This design was run with modified .lib files in place of the original ASAP7 PDK's. Gate delays, capacitances and power were changed (see the excerpt below), so these are not the results of the original ASAP7. The PDK's .lef, .gds and wire RC files are unchanged.

**config.mk**
```make
export PLATFORM = asap7
export DESIGN_NAME = kogge_stone_adder_pipe_flat
export DESIGN_NICKNAME = d
export VERILOG_FILES = /design/src/rtl/kogge_stone_adder_pipe_if.sv /design/src/rtl/kogge_stone_adder_pipe.sv /design/src/flat_wrapper.sv
export SDC_FILE = /design/constraint.sdc
export NUM_CORES = 1
export LEC_CHECK = 0
export ABC_AREA = 1
export BC_NLDM_LIB_FILES = /design/modified/asap7sc7p5t_AO_RVT_FF_nldm_211120.lib /design/modified/asap7sc7p5t_INVBUF_RVT_FF_nldm_220122.lib /design/modified/asap7sc7p5t_OA_RVT_FF_nldm_211120.lib /design/modified/asap7sc7p5t_SIMPLE_RVT_FF_nldm_211120.lib /design/modified/asap7sc7p5t_SEQ_RVT_FF_nldm_220123.lib
export BUFFER_PORTS_ARGS = -buffer_cell BUFx2_ASAP7_75t_R
export CAP_MARGIN = 20
export CELL_PAD_IN_SITES_DETAIL_PLACEMENT = 0
export CELL_PAD_IN_SITES_GLOBAL_PLACEMENT = 1
export CORE_ASPECT_RATIO = 0.8
export CORE_MARGIN = 3
export CORE_UTILIZATION = 50
export CORNER = BC
export DETAILED_ROUTE_END_ITERATION = 10
export MAX_ROUTING_LAYER = M5
export PLACE_DENSITY_LB_ADDON = 0.12
export SYNTH_ARGS = -nofsm -noshare
export SYNTH_HDL_FRONTEND = slang
export SYNTH_SLANG_ARGS = --single-unit
```
**constraint.sdc**
```tcl
# times in ps, capacitances in fF
create_clock -name clk -period 210 [get_ports clk]
set_input_delay 21 -clock clk [delete_from_list [all_inputs] [get_ports clk]]
set_output_delay 21 -clock clk [all_outputs]
set_load 2 [all_outputs]
```
**src/rtl/kogge_stone_adder_pipe_if.sv**
```systemverilog
// Stream bundle for the pipelined Kogge-Stone adder: operation in, result out.
interface kogge_stone_adder_pipe_if #(
  parameter int WIDTH = 16
);
  logic             in_valid;
  logic             in_ready;
  logic [WIDTH-1:0] A;
  logic [WIDTH-1:0] B;
  logic             Cin;
  logic             Sub;
  logic             out_valid;
  logic             out_ready;
  logic [WIDTH-1:0] S;
  logic             Cout;
  logic             Ovf;

  modport master (
    output in_valid, A, B, Cin, Sub, out_ready,
    input  in_ready, out_valid, S, Cout, Ovf
  );

  modport slave (
    input  in_valid, A, B, Cin, Sub, out_ready,
    output in_ready, out_valid, S, Cout, Ovf
  );
endinterface

```
**src/rtl/kogge_stone_adder_pipe.sv**
```systemverilog
// Pipelined Kogge-Stone adder/subtractor; registers after every REG_EVERY prefix
// levels plus an input stage, with a valid bit per stage and a combinational stall chain.
module kogge_stone_adder_pipe #(
  parameter int WIDTH     = 16,
  parameter int REG_EVERY = 1
) (
  input logic                    clk,
  input logic                    arst_n,
  kogge_stone_adder_pipe_if.slave bus
);
  localparam int L   = $clog2(WIDTH);
  localparam int NR  = (L + REG_EVERY - 1) / REG_EVERY;
  localparam int LAT = 1 + NR;

  // Valid/ready: a transfer happens on a rising edge where valid && ready.
  // Stage s (0..NR, NR = output) advances when valid and the next stage is
  // empty or advancing; the output stage advances on out_ready.
  logic [LAT-1:0] v;
  logic [LAT-1:0] adv;
  logic [LAT-1:0] rdy;

  always_comb begin
    adv     = '0;
    rdy     = '0;
    adv[NR] = v[NR] & bus.out_ready;
    rdy[NR] = ~v[NR] | adv[NR];
    for (int s = NR - 1; s >= 0; s--) begin
      adv[s] = v[s] & rdy[s+1];
      rdy[s] = ~v[s] | adv[s];
    end
  end

  assign bus.in_ready = rdy[0];

  logic [WIDTH-1:0] bx;
  logic [WIDTH-1:0] p0;
  logic [WIDTH-1:0] g0;
  logic             c0;

  // Carry-in is folded into bit 0 so the prefix tree only ever sees G/P.
  always_comb begin
    bx    = bus.Sub ? ~bus.B : bus.B;
    c0    = bus.Sub | bus.Cin;
    p0    = bus.A ^ bx;
    g0    = bus.A & bx;
    g0[0] = g0[0] | (p0[0] & c0);
  end

  logic [WIDTH-1:0] raw_q [NR];
  logic [WIDTH-1:0] p_q   [NR];
  logic [WIDTH-1:0] g_q   [NR];
  logic [NR-1:0]    cin_q;
  logic [WIDTH-1:0] nxt_p [NR];
  logic [WIDTH-1:0] nxt_g [NR];

  // Prefix levels between register s and s+1; descending i keeps reads on the previous level.
  always_comb begin
    for (int s = 0; s < NR; s++) begin
      nxt_p[s] = p_q[s];
      nxt_g[s] = g_q[s];
      for (int k = s * REG_EVERY + 1; k <= L && k <= (s + 1) * REG_EVERY; k++) begin
        for (int i = WIDTH - 1; i >= (1 << (k - 1)); i--) begin
          nxt_g[s][i] = nxt_g[s][i] | (nxt_p[s][i] & nxt_g[s][i - (1 << (k - 1))]);
          nxt_p[s][i] = nxt_p[s][i] & nxt_p[s][i - (1 << (k - 1))];
        end
      end
    end
  end

  logic [WIDTH-1:0] carry;
  logic [WIDTH-1:0] sum;

  assign carry = nxt_g[NR-1];
  assign sum   = raw_q[NR-1] ^ {carry[WIDTH-2:0], cin_q[NR-1]};

  logic [WIDTH-1:0] s_q;
  logic             cout_q;
  logic             ovf_q;

  always_ff @(posedge clk or negedge arst_n) begin
    if (!arst_n) begin
      v      <= '0;
      cin_q  <= '0;
      for (int s = 0; s < NR; s++) begin
        raw_q[s] <= '0;
        p_q[s]   <= '0;
        g_q[s]   <= '0;
      end
      s_q    <= '0;
      cout_q <= 1'b0;
      ovf_q  <= 1'b0;
    end else begin
      if (rdy[0]) v[0] <= bus.in_valid;
      if (rdy[0] && bus.in_valid) begin
        raw_q[0] <= p0;
        p_q[0]   <= p0;
        g_q[0]   <= g0;
        cin_q[0] <= c0;
      end
      for (int s = 1; s < NR; s++) begin
        if (rdy[s]) v[s] <= adv[s-1];
        if (adv[s-1]) begin
          raw_q[s] <= raw_q[s-1];
          p_q[s]   <= nxt_p[s-1];
          g_q[s]   <= nxt_g[s-1];
          cin_q[s] <= cin_q[s-1];
        end
      end
      if (rdy[NR]) v[NR] <= adv[NR-1];
      // Output data only loads on a real transfer, so it holds while idle or stalled.
      if (adv[NR-1]) begin
        s_q    <= sum;
        cout_q <= carry[WIDTH-1];
        ovf_q  <= carry[WIDTH-1] ^ carry[WIDTH-2];
      end
    end
  end

  assign bus.out_valid = v[NR];
  assign bus.S         = s_q;
  assign bus.Cout      = cout_q;
  assign bus.Ovf       = ovf_q;
endmodule

```
**src/flat_wrapper.sv**
```systemverilog
// flat-port wrapper written by rule: the top's interface ports become plain ports
module kogge_stone_adder_pipe_flat 
#(
  parameter int WIDTH     = 16,
  parameter int REG_EVERY = 1
)
  (clk, arst_n, bus_in_valid, bus_A, bus_B, bus_Cin, bus_Sub, bus_out_ready, bus_in_ready, bus_out_valid, bus_S, bus_Cout, bus_Ovf);
  kogge_stone_adder_pipe_if #(.WIDTH(WIDTH)) bus_i ();
  input logic clk;
  input logic arst_n;
  input wire logic [$bits(bus_i.in_valid)-1:0] bus_in_valid;
  input wire logic [$bits(bus_i.A)-1:0] bus_A;
  input wire logic [$bits(bus_i.B)-1:0] bus_B;
  input wire logic [$bits(bus_i.Cin)-1:0] bus_Cin;
  input wire logic [$bits(bus_i.Sub)-1:0] bus_Sub;
  input wire logic [$bits(bus_i.out_ready)-1:0] bus_out_ready;
  output wire logic [$bits(bus_i.in_ready)-1:0] bus_in_ready;
  output wire logic [$bits(bus_i.out_valid)-1:0] bus_out_valid;
  output wire logic [$bits(bus_i.S)-1:0] bus_S;
  output wire logic [$bits(bus_i.Cout)-1:0] bus_Cout;
  output wire logic [$bits(bus_i.Ovf)-1:0] bus_Ovf;
  assign bus_i.in_valid = bus_in_valid;
  assign bus_i.A = bus_A;
  assign bus_i.B = bus_B;
  assign bus_i.Cin = bus_Cin;
  assign bus_i.Sub = bus_Sub;
  assign bus_i.out_ready = bus_out_ready;
  assign bus_in_ready = bus_i.in_ready;
  assign bus_out_valid = bus_i.out_valid;
  assign bus_S = bus_i.S;
  assign bus_Cout = bus_i.Cout;
  assign bus_Ovf = bus_i.Ovf;
  kogge_stone_adder_pipe #(.WIDTH(WIDTH), .REG_EVERY(REG_EVERY)) u_core (.clk(clk), .arst_n(arst_n), .bus(bus_i));
endmodule
```
**asap7_excerpts/config.mk**
```make
# From asap7/config.mk (excerpt)
# A value set with ?= is a default, which the design's own settings replace.
export DONT_USE_CELLS          = *x1p*_ASAP7* *xp*_ASAP7*
export DONT_USE_CELLS          += SDF* ICG*
export MIN_ROUTING_LAYER       ?= M2
export MIN_CLK_ROUTING_LAYER   ?= M4
export MAX_ROUTING_LAYER       ?= M7
```
**asap7_excerpts/tech.lef**
```lef
# From asap7/lef/asap7_tech_1x_201209.lef (excerpt)
LAYER M2
  TYPE ROUTING ;
  DIRECTION HORIZONTAL ;
  WIDTH 0.018 ;
  PITCH 0.045 0.036 ;
END M2
LAYER M3
  TYPE ROUTING ;
  DIRECTION VERTICAL ;
  PITCH 0.036 ;
  WIDTH 0.018 ;
END M3
LAYER M4
  TYPE ROUTING ;
  DIRECTION HORIZONTAL ;
  PITCH 0.048 ;
  WIDTH 0.024 ;
END M4
LAYER M5
  TYPE ROUTING ;
  DIRECTION VERTICAL ;
  PITCH 0.048 ;
  WIDTH 0.024 ;
END M5
LAYER M6
  TYPE ROUTING ;
  DIRECTION HORIZONTAL ;
  PITCH 0.064 ;
  WIDTH 0.032 ;
END M6
LAYER M7
  TYPE ROUTING ;
  DIRECTION VERTICAL ;
  PITCH 0.064 ;
  WIDTH 0.032 ;
  TYPE ROUTING ;
  DIRECTION VERTICAL ;
END M7
# From asap7/lef/asap7sc7p5t_28_R_1x_220121a.lef (excerpt)
SITE asap7sc7p5t
  CLASS CORE ;
  SIZE 0.054 BY 0.270 ;
END asap7sc7p5t
```
**asap7_excerpts/setRC.tcl**
```tcl
# From asap7/setRC.tcl (excerpt)
# Resistance in kohm and capacitance in fF, per um of wire. Final timing uses extracted values instead.
set_layer_rc -layer M2 -resistance 4.62311E-02 -capacitance 1.84542E-01
set_layer_rc -layer M3 -resistance 3.63251E-02 -capacitance 1.53955E-01
set_layer_rc -layer M4 -resistance 2.03083E-02 -capacitance 1.89434E-01
set_layer_rc -layer M5 -resistance 1.93005E-02 -capacitance 1.71593E-01
set_layer_rc -layer M6 -resistance 1.18619E-02 -capacitance 1.76146E-01
set_layer_rc -layer M7 -resistance 1.25311E-02 -capacitance 1.47030E-01
set_wire_rc -signal -resistance 3.23151E-02 -capacitance 1.73323E-01
set_wire_rc -clock -resistance 5.13971E-02 -capacitance 1.44549E-01
```
**asap7_excerpts/modified/cells.lib**
```liberty
/* modified .lib (not the original values) */
/* Excerpt of the modified library that the flow read. Cells: for some kinds of gate, the type with
   the most instances after synthesis (run 1). It also covers part of the worst setup path after
   synthesis (run 1). Delay tables are given for some arcs of that path, cut to the rows and columns
   near its slews and loads. Further tables are examples, with their first few index points only.
   Units and nominal conditions, the same in each file, are given once. Everything else is left out.
   */
/* /design/modified/asap7sc7p5t_AO_RVT_FF_nldm_211120.lib (modified) */
library (asap7sc7p5t_AO_RVT_FF_nldm_211120) {
  delay_model : table_lookup;
  capacitive_load_unit (1,ff);
  leakage_power_unit : "1pW";
  time_unit : "1ps";
  voltage_unit : "1V";
  nom_voltage : 0.77;
  lu_table_template (delay_template_7x7_x1) {
    variable_1 : input_net_transition;
    variable_2 : total_output_net_capacitance;
  }
  cell (AOI21x1_ASAP7_75t_R) {
    area : 0.11664;
    leakage_power () {
      value : 102.607;
    }
    pin (Y) {
      direction : output;
      function : "(!A1 * !B) + (!A2 * !B)";
      timing () {
        related_pin : "A1";
        timing_sense : negative_unate;
        timing_type : combinational;
        cell_rise (delay_template_7x7_x1) {
          index_1 ("5, 10");
          index_2 ("0.36, 0.72, 1.44");
          values ( \
            "4.89387, 5.74358, 7.36257", \
            "5.66485, 6.60946, 8.2565" \
          );
        }
      }
    }
    pin (A1) {
      direction : input;
      capacitance : 0.94224;
    }
    pin (A2) {
      direction : input;
      capacitance : 0.828225;
    }
    pin (B) {
      direction : input;
      capacitance : 0.943631;
    }
  }
}
/* /design/modified/asap7sc7p5t_INVBUF_RVT_FF_nldm_220122.lib (modified) */
library (asap7sc7p5t_INVBUF_RVT_FF_nldm_211120) {
  lu_table_template (delay_template_7x7_x1) {
    variable_1 : input_net_transition;
    variable_2 : total_output_net_capacitance;
  }
  power_lut_template (power_template_7x7_x1) {
    variable_1 : input_transition_time;
    variable_2 : total_output_net_capacitance;
  }
  cell (BUFx2_ASAP7_75t_R) {
    area : 0.0729;
    leakage_power () {
      value : 69.5829;
    }
    pin (Y) {
      direction : output;
      function : "A";
    }
    pin (A) {
      direction : input;
      capacitance : 0.519338;
    }
  }
  cell (BUFx4f_ASAP7_75t_R) {
    area : 0.11664;
    pin (Y) {
      direction : output;
      function : "A";
      timing () {
        related_pin : "A";
        timing_sense : positive_unate;
        timing_type : combinational;
        cell_fall (delay_template_7x7_x1) {
          index_1 ("5, 10, 20");
          index_2 ("5.76, 11.52");
          values ( \
            "13.3555, 16.7149", \
            "14.861, 18.2142", \
            "17.5458, 20.9123" \
          );
        }
      }
    }
    pin (A) {
      direction : input;
      capacitance : 0.980955;
    }
  }
  cell (INVx1_ASAP7_75t_R) {
    area : 0.04374;
    leakage_power () {
      value : 28.3761;
    }
    pin (Y) {
      direction : output;
      function : "!A";
      internal_power () {
        related_pin : "A";
        rise_power (power_template_7x7_x1) {
          index_1 ("5, 10, 20");
          index_2 ("0.72, 1.44");
          values ( \
            "0.215437, 0.221881", \
            "0.207429, 0.211307", \
            "0.210226, 0.211742" \
          );
        }
      }
    }
    pin (A) {
      direction : input;
      capacitance : 0.64953;
    }
  }
  cell (INVx2_ASAP7_75t_R) {
    area : 0.05832;
    pin (Y) {
      direction : output;
      function : "!A";
      timing () {
        related_pin : "A";
        timing_sense : negative_unate;
        timing_type : combinational;
        cell_rise (delay_template_7x7_x1) {
          index_1 ("5, 10");
          index_2 ("1.44, 2.88");
          values ( \
            "3.66837, 5.12634", \
            "4.70809, 6.39695" \
          );
        }
      }
    }
    pin (A) {
      direction : input;
      capacitance : 1.25443;
    }
  }
}
/* /design/modified/asap7sc7p5t_OA_RVT_FF_nldm_211120.lib (modified) */
library (asap7sc7p5t_OA_RVT_FF_nldm_211120) {
  lu_table_template (delay_template_7x7_x1) {
    variable_1 : input_net_transition;
    variable_2 : total_output_net_capacitance;
  }
  cell (OA21x2_ASAP7_75t_R) {
    area : 0.10206;
    leakage_power () {
      value : 121.945;
    }
    pin (Y) {
      direction : output;
      function : "(A1 * B) + (A2 * B)";
      timing () {
        related_pin : "A1";
        timing_sense : positive_unate;
        timing_type : combinational;
        cell_rise (delay_template_7x7_x1) {
          index_1 ("5, 10, 20");
          index_2 ("1.44, 2.88");
          values ( \
            "17.8315, 20.7166", \
            "19.4977, 22.3835", \
            "22.6922, 25.5483" \
          );
        }
      }
    }
    pin (A1) {
      direction : input;
      capacitance : 0.500869;
    }
    pin (A2) {
      direction : input;
      capacitance : 0.525277;
    }
    pin (B) {
      direction : input;
      capacitance : 0.51542;
    }
  }
}
/* /design/modified/asap7sc7p5t_SIMPLE_RVT_FF_nldm_211120.lib (modified) */
library (asap7sc7p5t_SIMPLE_RVT_FF_nldm_250407) {
  lu_table_template (delay_template_7x7) {
    variable_1 : input_net_transition;
    variable_2 : total_output_net_capacitance;
  }
  power_lut_template (power_template_7x7) {
    variable_1 : input_transition_time;
    variable_2 : total_output_net_capacitance;
  }
  cell (AND2x2_ASAP7_75t_R) {
    area : 0.08748;
    cell_leakage_power : 113.323;
    leakage_power () {
      value : 113.323;
    }
    pin (Y) {
      direction : output;
      function : "(A * B)";
      timing () {
        related_pin : "A";
        timing_sense : positive_unate;
        timing_type : combinational;
        cell_rise (delay_template_7x7) {
          index_1 ("5, 10");
          index_2 ("1.44, 2.88");
          values ( \
            "16.419, 19.2304", \
            "17.5149, 20.3236" \
          );
        }
      }
    }
    pin (A) {
      direction : input;
      capacitance : 0.554216;
    }
    pin (B) {
      direction : input;
      capacitance : 0.565471;
    }
  }
  cell (NAND2x1_ASAP7_75t_R) {
    area : 0.08748;
    cell_leakage_power : 66.4507;
    leakage_power () {
      value : 66.4507;
    }
    pin (Y) {
      direction : output;
      function : "(!A) + (!B)";
    }
    pin (A) {
      direction : input;
      capacitance : 0.701337;
    }
    pin (B) {
      direction : input;
      capacitance : 0.702357;
    }
  }
  cell (NAND2x2_ASAP7_75t_R) {
    area : 0.1458;
    pin (Y) {
      direction : output;
      function : "(!A) + (!B)";
      timing () {
        related_pin : "B";
        timing_sense : negative_unate;
        timing_type : combinational;
        cell_rise (delay_template_7x7) {
          index_1 ("10, 20");
          index_2 ("1.44, 2.88");
          values ( \
            "8.23989, 10.4436", \
            "10.5771, 13.4834" \
          );
        }
      }
    }
    pin (A) {
      direction : input;
      capacitance : 1.36441;
    }
    pin (B) {
      direction : input;
      capacitance : 1.44414;
    }
  }
  cell (NOR2x1_ASAP7_75t_R) {
    area : 0.08748;
    cell_leakage_power : 58.2586;
    leakage_power () {
      value : 58.2586;
    }
    pin (Y) {
      direction : output;
      function : "(!A * !B)";
      timing () {
        related_pin : "A";
        timing_sense : negative_unate;
        timing_type : combinational;
        cell_fall (delay_template_7x7) {
          index_1 ("5, 10, 20");
          index_2 ("0.72, 1.44, 2.88");
          values ( \
            "4.66758, 5.86311, 8.17025", \
            "5.67798, 6.88532, 9.2062", \
            "7.2149, 8.74538, 11.3122" \
          );
        }
      }
      internal_power () {
        related_pin : "B";
        rise_power (power_template_7x7) {
          index_1 ("5, 10");
          index_2 ("0.72, 1.44");
          values ( \
            "0.442911, 0.453146", \
            "0.43153, 0.440019" \
          );
        }
      }
    }
    pin (A) {
      direction : input;
      capacitance : 0.708136;
    }
    pin (B) {
      direction : input;
      capacitance : 0.717724;
    }
  }
  cell (TIEHIx1_ASAP7_75t_R) {
    area : 0.04374;
    cell_leakage_power : 0.838901;
    leakage_power () {
      value : 0.838901;
    }
    pin (H) {
      direction : output;
      function : "1";
    }
  }
  cell (XOR2x2_ASAP7_75t_R) {
    area : 0.16038;
    cell_leakage_power : 184.532;
    leakage_power () {
      value : 184.532;
    }
    pin (Y) {
      direction : output;
      function : "(A * !B) + (!A * B)";
      timing () {
        related_pin : "A";
        timing_sense : non_unate;
        timing_type : combinational;
        cell_rise (delay_template_7x7) {
          index_1 ("5, 10, 20");
          index_2 ("1.44, 2.88");
          values ( \
            "15.7255, 17.4855", \
            "16.7244, 18.4872", \
            "18.4616, 20.2259" \
          );
        }
      }
    }
    pin (A) {
      direction : input;
      capacitance : 0.746869;
    }
    pin (B) {
      direction : input;
      capacitance : 0.811305;
    }
  }
}
/* /design/modified/asap7sc7p5t_SEQ_RVT_FF_nldm_220123.lib (modified) */
library (asap7sc7p5t_SEQ_RVT_FF_nldm_220123) {
  lu_table_template (delay_template_7x7) {
    variable_1 : input_net_transition;
    variable_2 : total_output_net_capacitance;
  }
  power_lut_template (passive_power_template_7x1) {
    variable_1 : input_transition_time;
  }
  cell (DFFASRHQNx1_ASAP7_75t_R) {
    area : 0.37908;
    leakage_power () {
      value : 154.444;
    }
    pin (QN) {
      direction : output;
      function : "IQN";
      timing () {
        related_pin : "CLK";
        timing_sense : non_unate;
        timing_type : rising_edge;
        cell_rise (delay_template_7x7) {
          index_1 ("5, 10");
          index_2 ("2.88, 5.76, 11.52");
          values ( \
            "47.6946, 57.6629, 74.6198", \
            "49.2684, 59.2347, 76.2297" \
          );
        }
      }
    }
    pin (CLK) {
      direction : input;
      capacitance : 0.472963;
      internal_power () {
        when : "(!D * !RESETN * !SETN * !QN)";
        rise_power (passive_power_template_7x1) {
          index_1 ("5, 10");
          values ( \
            "0.37464, 0.369219" \
          );
        }
      }
    }
    pin (D) {
      direction : input;
      capacitance : 0.586023;
    }
    pin (RESETN) {
      direction : input;
      capacitance : 0.754734;
    }
    pin (SETN) {
      direction : input;
      capacitance : 1.09459;
    }
    ff (IQN,IQNN) {
      clear : "!SETN";
      clocked_on : "CLK";
      next_state : "!D";
      preset : "!RESETN";
    }
  }
}
```
(results with the modified .lib)
# The excerpt's cells in the synthesized netlist (run 1)
# synth_cell_usage
cell,count,total_area_um2
NOR2x1,304,26.594
INVx1,225,9.842
DFFASRHQNx1,189,71.646
AOI21x1,64,7.465
XOR2x2,49,7.859
OA21x2,46,4.695
BUFx2,25,1.822
AND2x2,17,1.487
INVx2,13,0.758
NAND2x1,6,0.525
BUFx4f,4,0.467
NAND2x2,1,0.146
TIEHIx1,1,0.044
other types (7),134,17.729
all cells,1078,151.078

# Cell delays on the worst setup path before layout (run 1)
# OpenSTA, ideal clock, no wires.
# synth_launch
kind,flip-flop to flip-flop
launch_clock_arrival_ps,0.0
# synth_path_arcs
cell,arc,edges,input_transition_ps,load_cap_fF,arc_delay_ps
DFFASRHQNx1,CLK -> QN,rise -> rise,0.0,3.86,49.5
NOR2x2,A -> Y,rise -> fall,34.0,2.88,10.5
NAND2x2,B -> Y,fall -> rise,11.6,1.89,9.3
NOR3x2,A -> Y,rise -> fall,12.5,3.99,8.3
BUFx6f,A -> Y,fall -> fall,16.1,9.35,16.5
BUFx4f,A -> Y,fall -> fall,10.3,9.08,16.9
NOR3x1,A -> Y,fall -> rise,13.0,0.68,5.5
NOR2x1,A -> Y,rise -> fall,8.6,1.25,6.3
INVx2,A -> Y,fall -> rise,7.4,0.59,3.2
# synth_path_end
arrival_time_ps,126.1
required_ps,195.2
path_slack_ps,69.2

(results with the modified .lib)
==> results.json, run 1 <==
{
  "die_height_um": 21.5,
  "synthesis.area_um2": 151,
  "cp-end-kind": "output pin",
  "syn_area_per_cell_um2": 0.140,
  "setup_viol": 0,
  "core_region_area_um2": 293,
  "power.total_mw": 5.26,
  "grt-ovfl-total": 0,
  "clk_pin_slew_ps": 12,
  "wirelength_mm": 2.74,
  "final-hold-violation-count": 0,
  "report.final.slew_viol_count": 0,
  "tritoncts": "done",
  "holdPathStages": 6,
  "period_minus_slack_ps": 184,
  "grt_max_degree": 46,
  "grt_use_total_pct": 8.14,
  "fin_skew_ps": 4.33,
  "max-vdd-ir-drop_uv": 7860,
  "initial_utilization_pct": 51.5,
  "drc": 0,
  "final_common_cell": "NOR2x1",
  "synthCells": 1078,
  "root_buffer": "BUFx4",
  "vias": 9062,
  "cts_sinks": 189,
  "num_rows": 56,
  "dieArea_um2": 548,
  "startpoint_type": "flip-flop",
  "cp_cell_sequence": "INVx1 -> NAND2x1 -> NOR3x1 -> INVx1 -> BUFx2",
  "placed_area_um2": 166,
  "portBuffers": 57,
  "diodes": 0,
  "synth_top_area_share_pct": 47.4,
  "max_stage_delay_ps": 51,
  "drive_gt1_share_pct": 22.9,
  "crit_slowest_cell": "DFFASRHQNx1",
  "worstPathArrival_ps": 163,
  "drtPass1Iterations": 2,
  "cellPowerDensity_mw_per_mm2": 29700,
  "ys_ff_latch": 189,
  "yosysUniqueCellTypes": 20,
  "fp.dieW_um": 25.4,
  "nets": 1444,
  "p_leak_nw": 82.1,
  "layout_common_cells": "NOR2x1, INVx1, DFFASRHQNx1, TIEHIx1, BUFx2",
  "worst_slew_pin_slew_ps": 145,
  "cts_made_buffers": 17,
  "slew_headroom_pct": 54.6,
  "viasPerCell": 5.92,
  "first_iter_violations": 90,
  "tns_ps": 0,
  "htreeDepth": 4,
  "fmax_mhz": 5430,
  "ctsResizeCount": 0,
  "io_pins": 58,
  "grt_pass1_vias": 8688,
  "ys_warn_count": 1,
  "avgRoutedWirePerCell_um": 1.79,
  "reg2reg_depth": 7,
  "yosysTopAreaCell": "DFFASRHQNx1",
  "ant_nets": 0,
  "area_delta_synth_final_pct": 17.3,
  "rsz0062_at_grt": "no",
  "critPathBufInv": 3,
  "gp_congestion": 0.585,
  "final_cell_area_um2": 177,
  "maxCapViolCount": 0,
  "hp-class": "in -> reg",
  "grt_first_pass_wirelength_mm": 4.42,
  "final.period_utilization_pct": 87.7,
  "worst-path-stages": 5,
  "crit_family": "flip-flops",
  "synth_sequential_area_ratio_pct": 47.4,
  "dpl.hpwl_mm": 2.02,
  "path_class": "reg -> out",
  "worstPathRequired_ps": 189,
  "path_common_cell": "INVx1",
  "clockBufferDepth": 2,
  "status": "complete, no violations",
  "synth_area_leaders": "DFFASRHQNx1, NOR2x1, NOR3x1",
  "cp_max_fo": 3,
  "worstSkewPairLatency_ps": 55
}
## tightest hold or removal path: stages
cell     delay, ps
BUFx2            9
BUFx2           11
INVx1            6
AOI21x1         12
NOR2x1           6
NOR2x1           3
## repair_timing
action / CTS / global route
hold buffers: 80 / 0
endpoints found under the hold margin: 83 / 0
setup buffers: 0 / 0
## area by class of cell
| cell class | count | area, um2 |
|---|---|---|
| Clock buffer | 24 | 5.10 |
| Tie cell | 189 | 8.27 |
| Fill cell | 1641 | 116 |
| Inverter | 238 | 10.6 |
| Timing Repair Buffer | 164 | 12.8 |
| Multi-Input combinational cell | 607 | 65.0 |
| Clock inverter | 7 | 0.525 |
| Sequential cell | 189 | 71.6 |
| Tap cell | 112 | 3.27 |
## worst paths after layout
check | startpoint | endpoint | slack, ps
setup / recovery | u_core.v[2]$_DFFE_PN0P_ | bus_in_ready | 26
hold / removal | bus_in_valid | u_core.raw_q[56]$_DFFE_PN0P_ | 2
setup reg to reg | u_core.v[3]$_DFFE_PN0P_ | u_core.g_q[44]$_DFFE_PN0P_ | 33
hold reg to reg | u_core.raw_q[40]$_DFFE_PN0P_ | u_core.raw_q[24]$_DFFE_PN0P_ | 35
max in group asynchronous | arst_n | u_core.cin_q[2]$_DFFE_PN0P_ | 137
min in group asynchronous | arst_n | u_core.raw_q[12]$_DFFE_PN0P_ | 10
## per-layer routing
layer | vias to the layer above | global-route usage (%) | routed length, um
M1 | 3656 | - | -
M2 | 5090 | 14.2 | 1140
M3 | 261 | 12.7 | 1370
M4 | 55 | 2.14 | 162
M5 | 0 | 1.34 | 66
M6 | 0 | - | 0
M7 | - | - | 0
## metrics by stage
step / utilization [%] / cells / hold WS (ps) / setup slack (ps)
floorplan: - / 1266 / 3.59 / 69.2
global placement: 56.5 / 1419 / 29.6 / 49.0
detailed placement: 56.5 / 1419 / 29.6 / 49.7
CTS: 60.4 / 1530 / 0.190 / 21.0
global route: 60.4 / 1530 / 2.12 / 15.6
finish: 60.4 / 1530 / 2.48 / 25.8
## synthesized netlist by cell type
| cell type | number |
|---|---|
| INVx1 | 225 |
| NOR2x1 | 304 |
| NOR3x1 | 70 |
| AND2x2 | 17 |
| BUFx3 | 9 |
| OA21x2 | 46 |
| NAND2x1 | 6 |
| BUFx2 | 25 |
| NOR3x2 | 2 |
| BUFx6f | 5 |
| BUFx4f | 4 |
| AOI21x1 | 64 |
| AO21x1 | 45 |
| XOR2x2 | 49 |
| NOR2x2 | 2 |
| INVx2 | 13 |
| AOI211x1 | 1 |
| DFFASRHQNx1 | 189 |
| NAND2x2 | 1 |
| TIEHIx1 | 1 |
## power breakdown
group          switching, mW  internal [mW]
sequential             0.316           2.06
combinational          0.817          0.949
clock                  0.483          0.638
total                   1.62           3.64
## logic make-up (layout without fill, tap and decap cells)
logic type	count (synthesis)	in the layout	share of synthesized area, %
AOI/OAI and AO/OA	156	156	10.8
xor gates and xnor gates	49	49	5.20
other	1	189	0.0290
DFF	189	189	47.4
buffers and inverters	281	433	9.53
and+or+nand+nor	402	402	27.0
## flip-flops by register name (all words and copies together), names as in the netlist
name and count:
u_core.g_q 56, u_core.raw_q 61, u_core.cin_q 4, u_core.bus.Ovf 1, u_core.p_q 34, u_core.bus.Cout 1
u_core.nxt_p 3, u_core.bus.S 16, u_core.v 5, u_core.carry 8
Power figures use the tool's default switching activity.
==> inputs of run 2 (changes only) <==
Clock period 210 ps to 190 ps, I/O delays scaled along.
(results with the modified .lib)
==> run 2 against run 1 <==
Sequential power rose by 11%. Count of clock-buffer cells in the layout increased by 1. Global-route usage about the same. Final area increased by 0.66%. Worst setup slack lost 15 ps. Combinational power increased by 11%. Sequential share of layout area down 0.26 points. Critical path depth stayed put. Register-to-register slack worse by 16 ps. Via count increased by 0.60%. First-iteration DRC count increased to 2.6 times the previous value. Critical endpoint unchanged. Highest routed layer unchanged.
==> results.json, run 2 (same netlist as run 1, synthesis figures left out) <==
{
  "reg2reg_from": "u_core.v[4]$_DFFE_PN0P_",
  "crit_slowest_cell": "DFFASRHQNx1",
  "rsz0062_at_grt": "no",
  "viasPerCell": 5.92,
  "hp-class": "in -> reg",
  "avgRoutedWirePerCell_um": 1.75,
  "cp_max_fo": 4,
  "clk_pin_slew_ps": 11,
  "area_delta_synth_final_pct": 18.0,
  "grt-ovfl-total": 0,
  "p_clk_share_pct": 22.0,
  "period_minus_slack_ps": 180,
  "multi_input_area_um2": 65.0,
  "wl_m3_mm": 1.33,
  "dpl.hpwl_mm": 1.99,
  "reg_top3": "u_core.raw_q: 61 flops, u_core.g_q: 56 flops, u_core.p_q: 34 flops",
  "holdPathStages": 6,
  "power.total_mw": 5.89,
  "fmax_mhz": 5570,
  "switching_share_pct": 30.3,
  "ctsResizeCount": 0,
  "slew_headroom_pct": 72.3,
  "wirelength_mm": 2.69,
  "worstSkewPairLatency_ps": 56,
  "tns_ps": 0,
  "worst_slew_pin_slew_ps": 88.6,
  "reg2reg_depth": 7,
  "gp_congestion": 0.588,
  "htreeDepth": 4,
  "drt-m2-wl_mm": 1.12,
  "top_register": "u_core.raw_q",
  "final.period_utilization_pct": 94.5,
  "num_rows": 56,
  "worstPathRequired_ps": 171,
  "diodes": 0,
  "setup_viol": 0,
  "grt_pass1_vias": 8660,
  "status": "complete, no violations",
  "register_area_um2": 71.6,
  "timing.hold.ws_ps": 5.24,
  "max_stage_delay_ps": 48,
  "final-hold-violation-count": 0,
  "cp-end-kind": "output pin",
  "worstPathArrival_ps": 161,
  "die_height_um": 21.5,
  "cp_cell_sequence": "NOR3x2 -> NAND2x1 -> NOR3x1 -> INVx1 -> BUFx2",
  "layout_common_cells": "NOR2x1, INVx1, DFFASRHQNx1, TIEHIx1, BUFx2",
  "cts_made_buffers": 17,
  "vias": 9116,
  "cts_sinks": 189,
  "drc": 0,
  "max-vdd-ir-drop_uv": 9260,
  "root_buffer": "BUFx4",
  "n_fill_cell": 1629,
  "switchingPower_mw": 1.79,
  "drtPass1Iterations": 4,
  "core_region_area_um2": 293,
  "final_common_cell": "NOR2x1",
  "drive_gt1_share_pct": 23.5,
  "portBuffers": 57,
  "io_pins": 58,
  "r2r-end": "u_core.bus.S[12]$_DFFE_PN0P_",
  "fin_skew_ps": 5.32,
  "grt_use_total_pct": 8.09,
  "first_iter_violations": 238,
  "path_class": "reg -> out",
  "holdPathEnd": "u_core.raw_q[48]$_DFFE_PN0P_",
  "dieArea_um2": 548,
  "r2r_slack_ps": 17,
  "maxCapViolCount": 0,
  "largest_reg_flops": 61,
  "tritoncts": "done",
  "initial_utilization_pct": 51.5,
  "cellPowerDensity_mw_per_mm2": 33000,
  "p_leak_nw": 82.9,
  "power_frac_comb_pct": 33.4,
  "p_int_mw": 4.10,
  "startpoint_type": "flip-flop",
  "report.final.slew_viol_count": 0,
  "grt_max_degree": 48,
  "ant_nets": 0,
  "wl_m4_um": 185,
  "seq_power_share_pct": 44.6,
  "worstHoldStart": "bus_B[0]",
  "clockBufferDepth": 2,
  "fp.dieW_um": 25.4,
  "nets": 1455,
  "grt_first_pass_wirelength_mm": 4.40
}
==> run 2: cell count changes in the layout (fill, tap and decap cells not counted) <==
cell,change
BUFx2,+7
BUFx3,+4
BUFx24,+1
BUFx4f,+1
BUFx6f,-1
INVx5,-1
==> run 2: how the worst max path moves through the flow <==
stage,start,endpoint,depth (start not counted)
after CTS,u_core.v[3]$_DFFE_PN0P_,bus_in_ready,5
after detailed placement,u_core.v[4]$_DFFE_PN0P_,u_core.bus.S[12]$_DFFE_PN0P_,6
after floorplan,u_core.v[4]$_DFFE_PN0P_,u_core.p_q[40]$_DFFE_PN0P_,8
after global routing,u_core.v[4]$_DFFE_PN0P_,bus_in_ready,5
after global placement,u_core.v[4]$_DFFE_PN0P_,u_core.bus.S[12]$_DFFE_PN0P_,6
final,u_core.v[3]$_DFFE_PN0P_,bus_in_ready,5
==> run 2: area by class of cell <==
cell class	count	area share (%)
clock buffers	25	3.13
clock inverters	6	0.237
inverters	238	5.94
multi-input cells	607	36.4
flip-flops and latches	189	40.2
well taps	112	1.83
tie cells	189	4.64
repair buffers	175	7.60
==> run 2: per-stage QoR <==
step,utilization (%),setup slack (ps),area (um2),std cells
after floorplan,-,49.2,159,1266
after global placement,56.5,35.2,165,1417
after detailed placement,56.5,33.1,165,1417
after CTS,60.7,1.17,178,1538
after global routing,60.8,0.848,178,1541
final,60.8,10.5,178,1541
==> run 2: critical path: cells and delay by family, from the launching register on <==
family                 cells  cell delay (ps)
DFF                        1               48
buffers and inverters      2               20
and+or+nand+nor            3               34
==> run 2: metal layers <==
layer,GRT usage (%),part of all wire [%],vias up
M7,-,0,-
M6,-,0,0
M5,1.41,2.3,0
M4,2.13,6.9,62
M3,12.3,49,299
M2,14.4,41,5077
M1,-,-,3678
==> run 2: power by group through the flow <==
stage               Sequential [mW]  Clock [mW]  Combinational, mW
global route                   2.66        1.36               2.09
detailed placement             2.66           0               1.92
floorplan                      2.58           0               1.67
finish                         2.63        1.30               1.96
global placement               2.66           0               1.91
CTS                            2.63        1.32               1.98
==> run 2: timing repair <==
action	CTS	global route
gates cloned	0	0
hold buffers	88	0
setup endpoints to repair	1	1
setup buffers	2	3
hold endpoints to repair	66	0
==> inputs of run 3 (changes only) <==
Settings changed: GPL_TIMING_DRIVEN set to 0.
(results with the modified .lib)
==> run 3 against run 2 <==
Combinational power increased by 2%. Largest cell class unchanged. Count of clock-buffer cells in the layout decreased by 3. Fmax increased by 3.1%.
==> results.json, run 3 (same netlist as run 1, synthesis figures left out) <==
{
  "fmax_mhz": 5750,
  "grt_max_degree": 79,
  "hp-class": "in -> reg",
  "cts_made_buffers": 17,
  "dpl.hpwl_mm": 2.22,
  "startpoint_type": "flip-flop",
  "largest_reg_flops": 61,
  "worstPathRequired_ps": 171,
  "tritoncts": "done",
  "dieArea_um2": 548,
  "report.final.slew_viol_count": 0,
  "wirelength_mm": 2.96,
  "dpl_worst_slack_ps": 32.1,
  "htreeDepth": 4,
  "register_area_um2": 71.6,
  "cp_cell_sequence": "NOR3x2 -> NAND2x2 -> NOR3x2 -> INVx1 -> BUFx2",
  "core_region_area_um2": 293,
  "cp-end-kind": "output pin",
  "fp.dieW_um": 25.4,
  "path_common_cell": "NOR3x2",
  "rsz0062_at_grt": "no",
  "n_fill_cell": 1644,
  "layout_common_cells": "NOR2x1, INVx1, DFFASRHQNx1, TIEHIx1, BUFx2",
  "first_iter_violations": 214,
  "nets": 1469,
  "max-vdd-ir-drop_uv": 9540,
  "worstSkewPairLatency_ps": 56,
  "drtPass1Iterations": 2,
  "crit_slowest_cell": "DFFASRHQNx1",
  "gp_congestion": 0.595,
  "layout.cells.non_filler": 1556,
  "drive_gt1_share_pct": 24.4,
  "final_common_cell": "NOR2x1",
  "setup_viol": 0,
  "tns_ps": 0,
  "path_class": "reg -> out",
  "power.total_mw": 5.80,
  "die_height_um": 21.5,
  "area_delta_synth_final_pct": 18.9,
  "ant_nets": 0,
  "period_minus_slack_ps": 174,
  "initial_utilization_pct": 51.5,
  "worst_slew_pin_slew_ps": 176,
  "avgRoutedWirePerCell_um": 1.90,
  "grt_pass1_vias": 8621,
  "multi_input_area_um2": 65.2,
  "dp.cells": 1436,
  "clk_pin_slew_ps": 13,
  "crit_family": "flip-flops",
  "slew_headroom_pct": 44.8,
  "max_stage_delay_ps": 48,
  "grt_use_total_pct": 8.68,
  "cp_max_fo": 3,
  "clockBufferDepth": 2,
  "vias": 9411,
  "cellPowerDensity_mw_per_mm2": 32300,
  "worstPathArrival_ps": 155,
  "reg_top3": "u_core.raw_q: 61 flops, u_core.g_q: 56 flops, u_core.p_q: 34 flops",
  "grt_first_pass_wirelength_mm": 4.61,
  "grt-ovfl-total": 0,
  "critPathBufInv": 2,
  "p_leak_nw": 83.2,
  "cts_sinks": 189,
  "maxCapViolCount": 0,
  "fin_skew_ps": 4.03,
  "top_register": "u_core.raw_q",
  "root_buffer": "BUFx4",
  "final_core_util_pct": 61.3,
  "final.period_utilization_pct": 91.6,
  "io_pins": 58,
  "num_rows": 56,
  "viasPerCell": 6.05,
  "setup_ws_ps": 15.9,
  "drc": 0,
  "status": "complete, no violations",
  "portBuffers": 56,
  "final-hold-violation-count": 0,
  "diodes": 0
}
[run 3: worst paths after layout]
| kind | start | slack (ps) | end | depth (start not counted) |
|---|---|---|---|---|
| worst max register to register | u_core.v[3]$_DFFE_PN0P_ | 17 | u_core.p_q[47]$_DFFE_PN0P_ | 10 |
| worst max-delay path | u_core.v[4]$_DFFE_PN0P_ | 16 | bus_in_ready | 5 |
| worst min-delay path | bus_Sub | 4 | u_core.g_q[56]$_DFFE_PN0P_ | 5 |
| worst min register to register | u_core.raw_q[44]$_DFFE_PN0P_ | 33 | u_core.raw_q[28]$_DFFE_PN0P_ | 1 |
| min in group asynchronous | arst_n | 9 | u_core.bus.S[14]$_DFFE_PN0P_ | 5 |
| max in group asynchronous | arst_n | 125 | u_core.v[0]$_DFFE_PN0P_ | 5 |
[run 3: through the flow]
stage	area, um2	hold slack, ps
finish	180	3.81
global route	180	1.69
global placement	167	28.0
CTS	179	2.70
detailed placement	167	27.6
floorplan	159	1.59
[run 3: layer usage]
layer	track usage, %	up-vias	wire length, um
M7	-	-	0
M6	-	0	0
M5	1.64	0	79
M2	16.3	5223	1250
M4	1.97	58	242
M1	-	3706	-
M3	12.6	424	1390
[run 3: final cells by class]
class,count,area share [%]
buffer,42,2.07
multi-input combinational,607,36.3
clock inverter,10,0.731
tap,112,1.82
inverter,238,5.90
clock buffer,22,2.35
sequential,189,39.9
timing repair buffer,147,6.33
tie,189,4.60
[run 3: timing repair]
action,in CTS,in global routing
pin swaps,0,2
setup buffers,5,3
gates cloned,0,0
hold buffers,81,0
hold endpoints to repair,76,0
gates resized for setup,4,0
endpoints found under the setup margin,1,1
[run 3: power by group]
part	internal [mW]	switching [mW]	total [mW]
clock	0.600	0.556	1.16
combinational	1.08	0.923	2.00
sequential	2.28	0.369	2.64
[run 3: worst register-to-register path, stage by stage, from the launching register on]
cell	delay [ps]
DFFASRHQNx1	48
BUFx3	15
BUFx3	10
INVx1	7
NAND2x2	11
NOR3x2	9
BUFx6f	18
BUFx4f	17
NOR3x1	13
NOR2x1	7
INVx2	3
